**src/rtl/inv_loopback_tester.sv**
```systemverilog
// Tester for a single-pin inverter cell: drives an LFSR bit stream out, checks the
// returned bits against the inverse of what was sent after LAT cycles, and counts errors.
module inv_loopback_tester #(
    parameter int         NUM_VEC = 256,
    parameter int         LAT     = 2,
    parameter int         CNT_W   = 16,
    parameter logic [7:0] SEED    = 8'hA5
) (
    input  logic             clk,
    input  logic             rst,
    input  logic             start,
    output logic             stim_o,
    input  logic             resp_i,
    output logic             busy,
    output logic             done,
    output logic             pass,
    output logic [CNT_W-1:0] err_count,
    output logic [CNT_W-1:0] vec_count
);

    typedef enum logic [1:0] {IDLE, RUN, DRAIN, DONE} state_t;

    state_t             state_q;
    logic [7:0]         lfsr_q;
    logic [CNT_W-1:0]   idx_q;
    logic [3:0]         drain_q;
    logic               stim_q;
    logic               stim_vld_q;
    logic               busy_q;
    logic               done_q;
    logic               pass_q;
    logic [CNT_W-1:0]   err_q;
    logic [CNT_W-1:0]   vec_q;
    logic [LAT-1:0]     pipe_bit_q;
    logic [LAT-1:0]     pipe_vld_q;

    logic               tail_vld;
    logic               mismatch;
    logic [CNT_W-1:0]   err_d;
    logic [CNT_W-1:0]   vec_d;

    // x^8+x^6+x^5+x^4+1, shifting toward bit 0; new bit enters at bit 7.
    function automatic logic [7:0] lfsr_step(input logic [7:0] s);
        return {s[0] ^ s[2] ^ s[3] ^ s[4], s[7:1]};
    endfunction

    // Expect pipe: stage 0 captures the bit currently on stim_o, so the tail
    // holds the vector driven exactly LAT cycles ago.
    always_ff @(posedge clk or posedge rst) begin
        if (rst) begin
            pipe_bit_q[0] <= 1'b0;
            pipe_vld_q[0] <= 1'b0;
        end else begin
            pipe_bit_q[0] <= stim_q;
            pipe_vld_q[0] <= stim_vld_q;
        end
    end

    generate
        for (genvar gi = 1; gi < LAT; gi++) begin : g_pipe
            always_ff @(posedge clk or posedge rst) begin
                if (rst) begin
                    pipe_bit_q[gi] <= 1'b0;
                    pipe_vld_q[gi] <= 1'b0;
                end else begin
                    pipe_bit_q[gi] <= pipe_bit_q[gi-1];
                    pipe_vld_q[gi] <= pipe_vld_q[gi-1];
                end
            end
        end
    endgenerate

    always_comb begin
        tail_vld = pipe_vld_q[LAT-1];
        mismatch = tail_vld && (resp_i == pipe_bit_q[LAT-1]);
        err_d    = (mismatch && (err_q != {CNT_W{1'b1}})) ? err_q + CNT_W'(1) : err_q;
        vec_d    = tail_vld ? vec_q + CNT_W'(1) : vec_q;
    end

    always_ff @(posedge clk or posedge rst) begin
        if (rst) begin
            state_q    <= IDLE;
            lfsr_q     <= SEED;
            idx_q      <= '0;
            drain_q    <= '0;
            stim_q     <= 1'b0;
            stim_vld_q <= 1'b0;
            busy_q     <= 1'b0;
            done_q     <= 1'b0;
            pass_q     <= 1'b0;
            err_q      <= '0;
            vec_q      <= '0;
        end else begin
            err_q <= err_d;
            vec_q <= vec_d;
            case (state_q)
                IDLE, DONE: begin
                    if (start) begin
                        // Vector 0 is SEED[0]; the LFSR is already one step ahead.
                        state_q    <= RUN;
                        lfsr_q     <= lfsr_step(SEED);
                        stim_q     <= SEED[0];
                        stim_vld_q <= 1'b1;
                        idx_q      <= '0;
                        busy_q     <= 1'b1;
                        done_q     <= 1'b0;
                        pass_q     <= 1'b0;
                        err_q      <= '0;
                        vec_q      <= '0;
                    end
                end
                RUN: begin
                    lfsr_q <= lfsr_step(lfsr_q);
                    if (idx_q == CNT_W'(NUM_VEC - 1)) begin
                        state_q    <= DRAIN;
                        stim_q     <= 1'b0;
                        stim_vld_q <= 1'b0;
                        drain_q    <= '0;
                    end else begin
                        stim_q <= lfsr_q[0];
                        idx_q  <= idx_q + CNT_W'(1);
                    end
                end
                DRAIN: begin
                    if (drain_q == 4'(LAT - 1)) begin
                        state_q <= DONE;
                        busy_q  <= 1'b0;
                        done_q  <= 1'b1;
                        pass_q  <= (err_d == '0);
                    end else begin
                        drain_q <= drain_q + 4'd1;
                    end
                end
                default: state_q <= IDLE;
            endcase
        end
    end

    assign stim_o    = stim_q;
    assign busy      = busy_q;
    assign done      = done_q;
    assign pass      = pass_q;
    assign err_count = err_q;
    assign vec_count = vec_q;

endmodule

```
**config.mk**
```make
export PLATFORM = ihp-sg13g2
export DESIGN_NAME = inv_loopback_tester
export DESIGN_NICKNAME = d
export VERILOG_FILES = /design/src/rtl/inv_loopback_tester.sv
export SDC_FILE = /design/constraint.sdc
export NUM_CORES = 1
export LEC_CHECK = 0
export BUFFER_PORTS_ARGS = -buffer_cell sg13g2_buf_2
export CORE_ASPECT_RATIO = 0.6
export CORE_MARGIN = 20
export CORE_UTILIZATION = 40
export DETAILED_ROUTE_END_ITERATION = 8
export HOLD_SLACK_MARGIN = 0.15
export PLACE_DENSITY = 0.58
export REMOVE_ABC_BUFFERS = 1
export SLEW_MARGIN = 10
export SYNTH_ARGS = -nofsm -noshare
export SYNTH_HDL_FRONTEND = slang
export SYNTH_SLANG_ARGS = --single-unit
```
**constraint.sdc**
```tcl
create_clock -name clk -period 3.6 [get_ports clk]
set_input_delay 0.72 -clock clk [delete_from_list [all_inputs] [get_ports clk]]
set_output_delay 0.72 -clock clk [all_outputs]
set_load 0.05 [all_outputs]
```
==> out/qor.txt, run 1 <==
Port-buffer cells: 39
total track usage: 0.05378
Area contributors post-synth: dfrbpq_1 (54%), nor2_1 (5.4%), xnor2_1 (3.6%)
initial antenna violation count: 0
P&R area growth vs syn: 18.76%
startpoint types: flip-flop
most frequent cells after synthesis: dfrbpq_1 (71), nor2_1 (48), inv_1 (31)
max-fanout violation count: 1
dpl hpwl: 8010 um
Req. time, crit path: 3.78 ns
Final Skew: 0.003498 ns
worst path arrival time: 1.79 ns
Die Wd: 203.9 um
H-tree lvl count: 4
ant diodes: 0
drt wl/cell: 24.01 um
max cap viols: 0
actual slew at the worst max-slew pin: 0.4631 ns
relative slew slack: 0.8153
final setup vio count: 0
total power: 2.748 mW
Num CTS Buffers: 17
post-synth cell types: 30
Main synth FF type: dfrbpq_1
Crit. End Element: flip-flop
largest net degree at the start of global routing: 17
cells after synthesis: 379
sequential share of power: 0.512
critical path peak fanout: 8
Setup Fix Bufs, Post-CTS: 0
Post-route DRC: 0
peak supply drop: 0.002734 V
Pre-Repair DR Iteration Count: 4
status: finished with violations
root buffer cell: buf_8
Power Internal: 2.126 mW
Pins Over Slew Limit: 0
initial DRC count: 87
Tmin final: 1.608 ns
Tcrit/Tclk final: 0.4468
clk sinks: 71
top-count cell post-synth: dfrbpq_1
Die Area: 0.02822 sq mm
Clock Power Share: 0.347
Combinational Power Share: 0.141
Nets: 450
Cell Pwr Density: 358.8 mW/mm^2
grt total ovfl: 0
GP Congestion: 0.4762
Via Count: 2,763
CTS Buffer Depth: 2
Hold Crit Class: reg2reg
clk slew on worst S/H paths: 0.03 ns
violated checks: fanout limit
routed wire length: 10,880 um
Vias/cell: 6.099
Net Sw Frac: 0.2262
Setup CP Type: reg2reg
YS warnings: 1
endpoints failing hold: 0
setup TNS: 0 ns
first-pass GRT wire length: 17,580 um
share of cells above drive strength 1: 0.1347
Avg Synthesized Cell Area: 17.02 sq um
number of global-route vias before repair: 2,899
NetSw: 0.6216 mW
Starting Density: 0.4170
post-synthesis sequential area ratio: 0.5393
hold_buf cts: 0
io pins: 40
chip height: 138.4 um
RSZ-0062 raised after global routing: no
CTS tree: done
Yosys top cell area share: 0.5393
Yosys top cell by area: dfrbpq_1
Mapped Area: 0.006450 sq mm
Tap Count: 0
Final ANT Viol Nets: 0
clock latency on the worst-skew pair: 0.30 ns
num rows: 25
core area: 0.01547 sq mm
Max Freq: 621.7 MHz
Seq cells post-synth: 71
Post-CTS Resized: 0
LEAKAGE: 536.4 nW
==> final cells by class <==
| type | instances | area, sq um |
|---|---|---|
| clock buffer | 17 | 749.3 |
| clock inverter | 9 | 48.99 |
| fill | 879 | 7807 |
| inverter | 31 | 168.7 |
| multi-input combinational | 264 | 2702 |
| sequential | 71 | 3478 |
| timing repair buffer | 61 | 513.5 |
==> power by group through the flow <==
stage	Sequential [mW]	Clock, mW	Combinational (mW)
after global routing	1.42	0.998	0.419
after detailed placement	1.41	0	0.392
after CTS	1.41	0.971	0.393
after floorplan	1.51	0	0.180
final	1.41	0.955	0.388
after global placement	1.41	0	0.387
==> flip-flops by register name, summed over array words and instances (netlist names) <==
name / cells
pipe_bit_q: 2
err_count: 16
tail_vld: 1
drain_q: 4
idx_q: 16
vec_count: 16
state_q: 2
lfsr_q: 8
stim_o: 1
stim_vld_q: 1
done: 1
pipe_vld_q: 1
busy: 1
pass: 1
==> stage by stage <==
step | area [sq um] | hold slack, ns | setup WS (ns) | instances | utilization
floorplan | 6349 | 0.1836 | 0.1136 | 366 | -
global placement | 6862 | 0.1891 | 1.768 | 427 | 0.4436
detailed placement | 6862 | 0.1873 | 1.706 | 427 | 0.4436
CTS | 7660 | 0.1880 | 2.010 | 453 | 0.4952
global route | 7660 | 0.2047 | 1.858 | 453 | 0.4952
finish | 7660 | 0.1970 | 1.992 | 453 | 0.4952
==> final timing paths <==
| kind | from | to | slack (ns) | cells after the start |
|---|---|---|---|---|
| max in group asynchronous | rst | drain_q[1] | 2.12 | 5 |
| min in group asynchronous | rst | idx_q[11] | 0.76 | 2 |
| worst max register to register | err_count[5] | pass | 1.99 | 5 |
| worst min register to register | pipe_bit_q[0] | pipe_bit_q[1] | 0.20 | 0 |
| worst min-delay path | pipe_bit_q[0] | pipe_bit_q[1] | 0.20 | 0 |
| worst max-delay path | err_count[5] | pass | 1.99 | 5 |
==> critical path, stage by stage, from the launching register on <==
cell and delay (ns):
dfrbpq_1 0.24, nand4_1 0.39, nor4_2 0.41, o21ai_1 0.15
a221oi_1 0.17, a21o_1 0.13
==> metal layers <==
layer | track usage | routed length, um | vias up
Metal1 | - | - | 1495
Metal2 | 0.1169 | 5320 | 1258
Metal3 | 0.09973 | 5531 | 10
Metal4 | 0 | 27 | 0
Metal5 | 0 | 0 | -
==> kinds of logic after synthesis <==
logic type | after synthesis | synth area share
AOI/OAI and AO/OA | 55 | 0.08321
xor gates and xnor gates | 30 | 0.06751
buffers and inverters | 44 | 0.04192
DFF | 71 | 0.5393
muxes | 10 | 0.02813
and+or+nand+nor | 169 | 0.2400
==> cell usage in the layout, fill, tap and decap left out <==
cell type  instances
and2_1             5
nand2_1           23
o21ai_1           21
nand3b_1           5
or2_1              1
nor3_1            23
a22oi_1            9
nor4_2             1
and4_1             3
xnor2_1           16
nand2b_1           2
buf_1             22
dfrbpq_1          71
or3_1              5
buf_2             39
buf_8              1
nand4_1           10
nor4_1             8
a221oi_1           2
buf_16            16
nor2b_1           12
mux2_1            10
inv_1             40
xor2_1            14
nand3_1           15
or3_2              2
and3_1             1
nor3_2             2
a21o_1             3
a21oi_1           20
or4_1              3
nor2_1            48
(Power assumes the default switching activity.)
==> run 2, diff against run 1 <==
- PLACE_DENSITY: 0.58 -> 0.6
- clock period: 3.6 -> 1.35 ns (I/O delays scaled with it)
==> run 2 against run 1 <==
  * The flow still finishes with violations (fanout limit)
  * Combinational power rose to 2.9 times the previous value
  * Register-to-register slack worse by 1.9 ns
  * Count of clock-buffer cells in the layout did not move
  * Die area did not move
  * Sequential cell count unchanged
  * Global-route usage increased by 0.29 points
  * Critical path type unchanged
  * Critical endpoint unchanged
  * Largest cell class unchanged
  * Largest power group unchanged
==> out/qor.txt, run 2 (synthesis results as in run 1) <==
peak supply drop: 0.01052 V
Pre-Repair DR Iteration Count: 4
Final ANT Viol Nets: 0
chip height: 138.4 um
Max Freq: 791.6 MHz
violated checks: fanout limit
Tcrit/Tclk final: 0.9358
Tmin final: 1.263 ns
first-pass GRT wire length: 18,510 um
final setup vio count: 0
dpl hpwl: 8568 um
critical path peak fanout: 7
H-tree lvl count: 4
Metal4 routed WL: 30 um
Hold Crit Class: reg2reg
core area: 0.01547 sq mm
Hold Path End: pipe_bit_q[1]
Finished Layout Cells: 497
cells on worst reg2reg path: 7
total track usage: 0.05666
actual slew at the worst max-slew pin: 0.2171 ns
status: finished with violations
initial DRC count: 100
num rows: 25
P&R area growth vs syn: 25.37%
drt wl/cell: 23.06 um
grt total ovfl: 0
Num CTS Buffers: 17
Port-buffer cells: 39
Die Area: 0.02822 sq mm
Setup CP Type: reg2reg
routed wire length: 11,460 um
GP Congestion: 0.4923
RR Endpoint: pass
max cap viols: 0
commonest non-fill, non-tap cell in the layout: dfrbpq_1
Starting Density: 0.4170
Cell Pwr Density: 911.1 mW/mm^2
Nets: 494
Die Wd: 203.9 um
Via Count: 2,940
Pins Over Slew Limit: 0
clk slew on worst S/H paths: 0.03 ns
largest net degree at the start of global routing: 17
io pins: 40
WL Metal2: 5531 um
Hold Path Stages: 0
root buffer cell: buf_8
R2R Setup Slk: 0.09 ns
CTS Buffer Depth: 2
startpoint types: flip-flop
LEAKAGE: 511.4 nW
Post-route DRC: 0
final core occ: 0.5228
Hold Startpoint: pipe_bit_q[0]
share of cells above drive strength 1: 0.1549
Crit. End Element: flip-flop
ant diodes: 0
Req. time, crit path: 1.53 ns
worst path arrival time: 1.44 ns
Metal3 routed WL: 5898 um
number of global-route vias before repair: 3,146
setup TNS: 0 ns
clk sinks: 71
total power: 7.368 mW
Vias/cell: 5.915
commonest cells after routing, fill and taps aside: dfrbpq_1 (71), buf_1 (54), nor2_1 (48), buf_2 (45), inv_1 (40)
dpl cells: 466
hold_buf cts: 0
Final Skew: 0.007042 ns
r2r startpoint: err_count[2]
clock latency on the worst-skew pair: 0.30 ns
max-fanout violation count: 1
relative slew slack: 0.9134
Tap Count: 0
initial antenna violation count: 0
CTS tree: done
endpoints failing hold: 0
-- run 2: changes by cell type in the layout (fill, tap and decap cells not counted), sizes merged --
cell	before	now
buf	78	122
-- run 2: metal layers --
layer   GRT usage  share of wire
Metal2     0.1206           0.48
Metal3     0.1070           0.51
Metal4          0         0.0026
Metal5          0              0
-- run 2: final cells by class --
| type | instances | area (sq um) |
|---|---|---|
| clock inverters | 9 | 48.99 |
| clock buffers | 17 | 749.3 |
| repair buffers | 105 | 914.5 |
| multi-input cells | 264 | 2727 |
| inverters | 31 | 168.7 |
| flip-flops and latches | 71 | 3478 |
| fillers | 872 | 7381 |
-- run 2: worst max path at each step --
stage / startpoint / end / slack [ns] / depth (start not counted)
final: err_count[2] / pass / 0.09 / 7
after global routing: idx_q[2] / drain_q[3] / -0.004 / 7
after CTS: idx_q[9] / idx_q[11] / 0.008 / 6
after detailed placement: idx_q[9] / idx_q[11] / 0.04 / 6
after global placement: resp_i / pass / 0.05 / 7
after floorplan: state_q[1] / idx_q[10] / -1.85 / 5
-- run 2: through the flow --
stage	hold WS [ns]	instance area [sq um]	setup WS, ns
after floorplan	0.1836	6349	-1.852
after global placement	0.1857	7216	0.05372
after detailed placement	0.1842	7216	0.03690
after CTS	0.1835	8014	0.008468
after global routing	0.1937	8087	-0.004493
final	0.1942	8087	0.08673
-- run 2: repair_timing --
item	4_1_cts	5_1_grt
setup buffers	0	5
endpoints found under the setup margin	0	23
gates resized for setup	0	5
endpoints found under the hold margin	0	0
-- run 2: where the power goes --
group          internal [mW]  switching [mW]  total (mW)
sequential              3.49           0.245        3.73
combinational          0.426           0.679        1.11
clock                   1.79           0.738        2.53
total                   5.71            1.66        7.37
-- run 2: worst max-delay path: stages (launching register included) --
cell	delay, ns
dfrbpq_1	0.24
nand4_1	0.12
buf_2	0.11
or4_1	0.17
buf_1	0.13
o21ai_1	0.13
a221oi_1	0.11
a21o_1	0.14
==> run 3, diff against run 2 <==
- CORE_UTILIZATION: 40 -> 37
- PLACE_DENSITY: 0.6 -> 0.57
==> run 3 against run 2 <==
  * The run still ends with fanout limit unresolved
  * Wire length fell by 2.2%
  * Register-to-register slack got worse by 0.02 ns
  * Power fell by 0.19%
  * Combinational power barely moved
  * Hold slack got worse by 0.00067 ns
  * Sequential share of layout area rose by 0.54 points
  * Critical path depth did not move
  * Clock power barely moved
  * Sequential cell count did not move
  * Highest routed layer unchanged
==> out/qor.txt, run 3 (synthesis results as in run 1) <==
status: finished with violations
Tcrit/Tclk final: 0.9536
critical path peak fanout: 7
Nets: 489
Starting Density: 0.3862
Crit. End Element: flip-flop
worst path arrival time: 1.46 ns
Req. time, crit path: 1.53 ns
worst slack at placement: 0.03210 ns
commonest cells after routing, fill and taps aside: dfrbpq_1 (70), buf_1 (51), nor2_1 (48), buf_2 (47), inv_1 (40)
Die Wd: 210.5 um
H-tree lvl count: 4
endpoints failing hold: 0
commonest non-fill, non-tap cell in the layout: dfrbpq_1
initial DRC count: 82
grt total ovfl: 0
design area: 0.007991 sq mm
total power: 7.354 mW
Die Area: 0.02994 sq mm
actual slew at the worst max-slew pin: 0.2442 ns
Port-buffer cells: 39
relative slew slack: 0.9026
LEAKAGE: 592.2 nW
Via Count: 2,858
root buffer cell: buf_8
Num CTS Buffers: 17
DP Area: 0.007136 sq mm
Cell Pwr Density: 920.3 mW/mm^2
number of global-route vias before repair: 3,011
num rows: 26
Seq. cell area: 0.003480 sq mm
hold_buf cts: 0
sequential share of power: 0.508
final setup vio count: 0
P&R area growth vs syn: 23.88%
final core occ: 0.4785
startpoint types: flip-flop
max cap viols: 0
NetSw: 1.663 mW
clock latency on the worst-skew pair: 0.30 ns
chip height: 142.3 um
first-pass GRT wire length: 18,100 um
Setup CP Type: reg2reg
GP Congestion: 0.4776
Hold Crit Class: reg2reg
io pins: 40
Max Freq: 776.8 MHz
routed wire length: 11,200 um
violated checks: fanout limit
Pins Over Slew Limit: 0
total track usage: 0.05281
max-fanout violation count: 1
Post-route DRC: 0
initial antenna violation count: 0
dpl cells: 461
Combinational Power Share: 0.148
final worst slack: 0.06262 ns
Clock Power Share: 0.344
Finished Layout Cells: 492
clk slew on worst S/H paths: 0.03 ns
Tap Count: 0
peak supply drop: 0.008241 V
Tmin final: 1.287 ns
Vias/cell: 5.809
Power Internal: 5.690 mW
Final ANT Viol Nets: 0
CTS Buffer Depth: 2
core area: 0.01670 sq mm
ant diodes: 0
largest net degree at the start of global routing: 17
Multi-input gate area: 0.002709 sq mm
Net Sw Frac: 0.2261
Final Skew: 0.005180 ns
share of cells above drive strength 1: 0.1504
CTS tree: done
dpl hpwl: 8389 um
fill cell count: 973
drt wl/cell: 22.77 um
Pre-Repair DR Iteration Count: 4
clk sinks: 71
## run 3: cell count changes in the layout (fill, tap and decap cells not counted), sizes merged
cell	previous run	this run
buf	122	117
## run 3: area by class of cell
type,count,share of cell area
Sequential cell,71,0.4355
Multi-Input combinational cell,264,0.3390
Timing Repair Buffer,100,0.1045
Clock buffer,17,0.09378
Inverter,31,0.02112
Clock inverter,9,0.006131
## run 3: worst paths after layout
check / slack, ns / cells after the start / to / start
worst max-delay path: 0.06 / 7 / idx_q[4] / idx_q[1]
worst min-delay path: 0.19 / 0 / tail_vld / pipe_vld_q[0]
worst max register to register: 0.06 / 7 / idx_q[4] / idx_q[1]
worst min register to register: 0.19 / 0 / tail_vld / pipe_vld_q[0]
max in group asynchronous: 0.69 / 4 / err_count[3] / rst
min in group asynchronous: 0.31 / 2 / vec_count[5] / rst
## run 3: through the flow
step	TNS (ns)	hold slack, ns
floorplan	-85.94	0.1836
global placement	0	0.1865
finish	0	0.1936
CTS	0	0.1924
detailed placement	0	0.1850
global route	-0.09955	0.1969
## run 3: timing repair
item                                   in CTS  in global routing
endpoints found under the hold margin       0                  0
setup buffers                               0                  5
gates resized for setup                     0                  4
setup endpoints to repair                   0                 16
## run 3: power groups by stage
stage / Combinational, mW / Sequential [mW] / Clock (mW)
final: 1.09 / 3.73 / 2.53
after global placement: 1.07 / 3.75 / 0
after floorplan: 0.480 / 4.02 / 0
after CTS: 1.10 / 3.74 / 2.57
after global routing: 1.19 / 3.79 / 2.66
after detailed placement: 1.08 / 3.76 / 0
## run 3: critical path, cell delays in order, from the launching register on
cell and delay (ns):
dfrbpq_1 0.21, nand3_1 0.10, buf_4 0.10, or3_1 0.23
o21ai_1 0.13, buf_1 0.18, nor3_1 0.08, mux2_1 0.13
## run 3: layer usage
| metal | part of all wire | routed length (um) | vias to the layer above | track usage |
|---|---|---|---|---|
| Metal1 | - | - | 1573 | - |
| Metal2 | 0.48 | 5426 | 1272 | 0.1150 |
| Metal3 | 0.51 | 5741 | 13 | 0.09801 |
| Metal4 | 0.0031 | 35 | 0 | 0 |
| Metal5 | 0 | 0 | - | 0 |
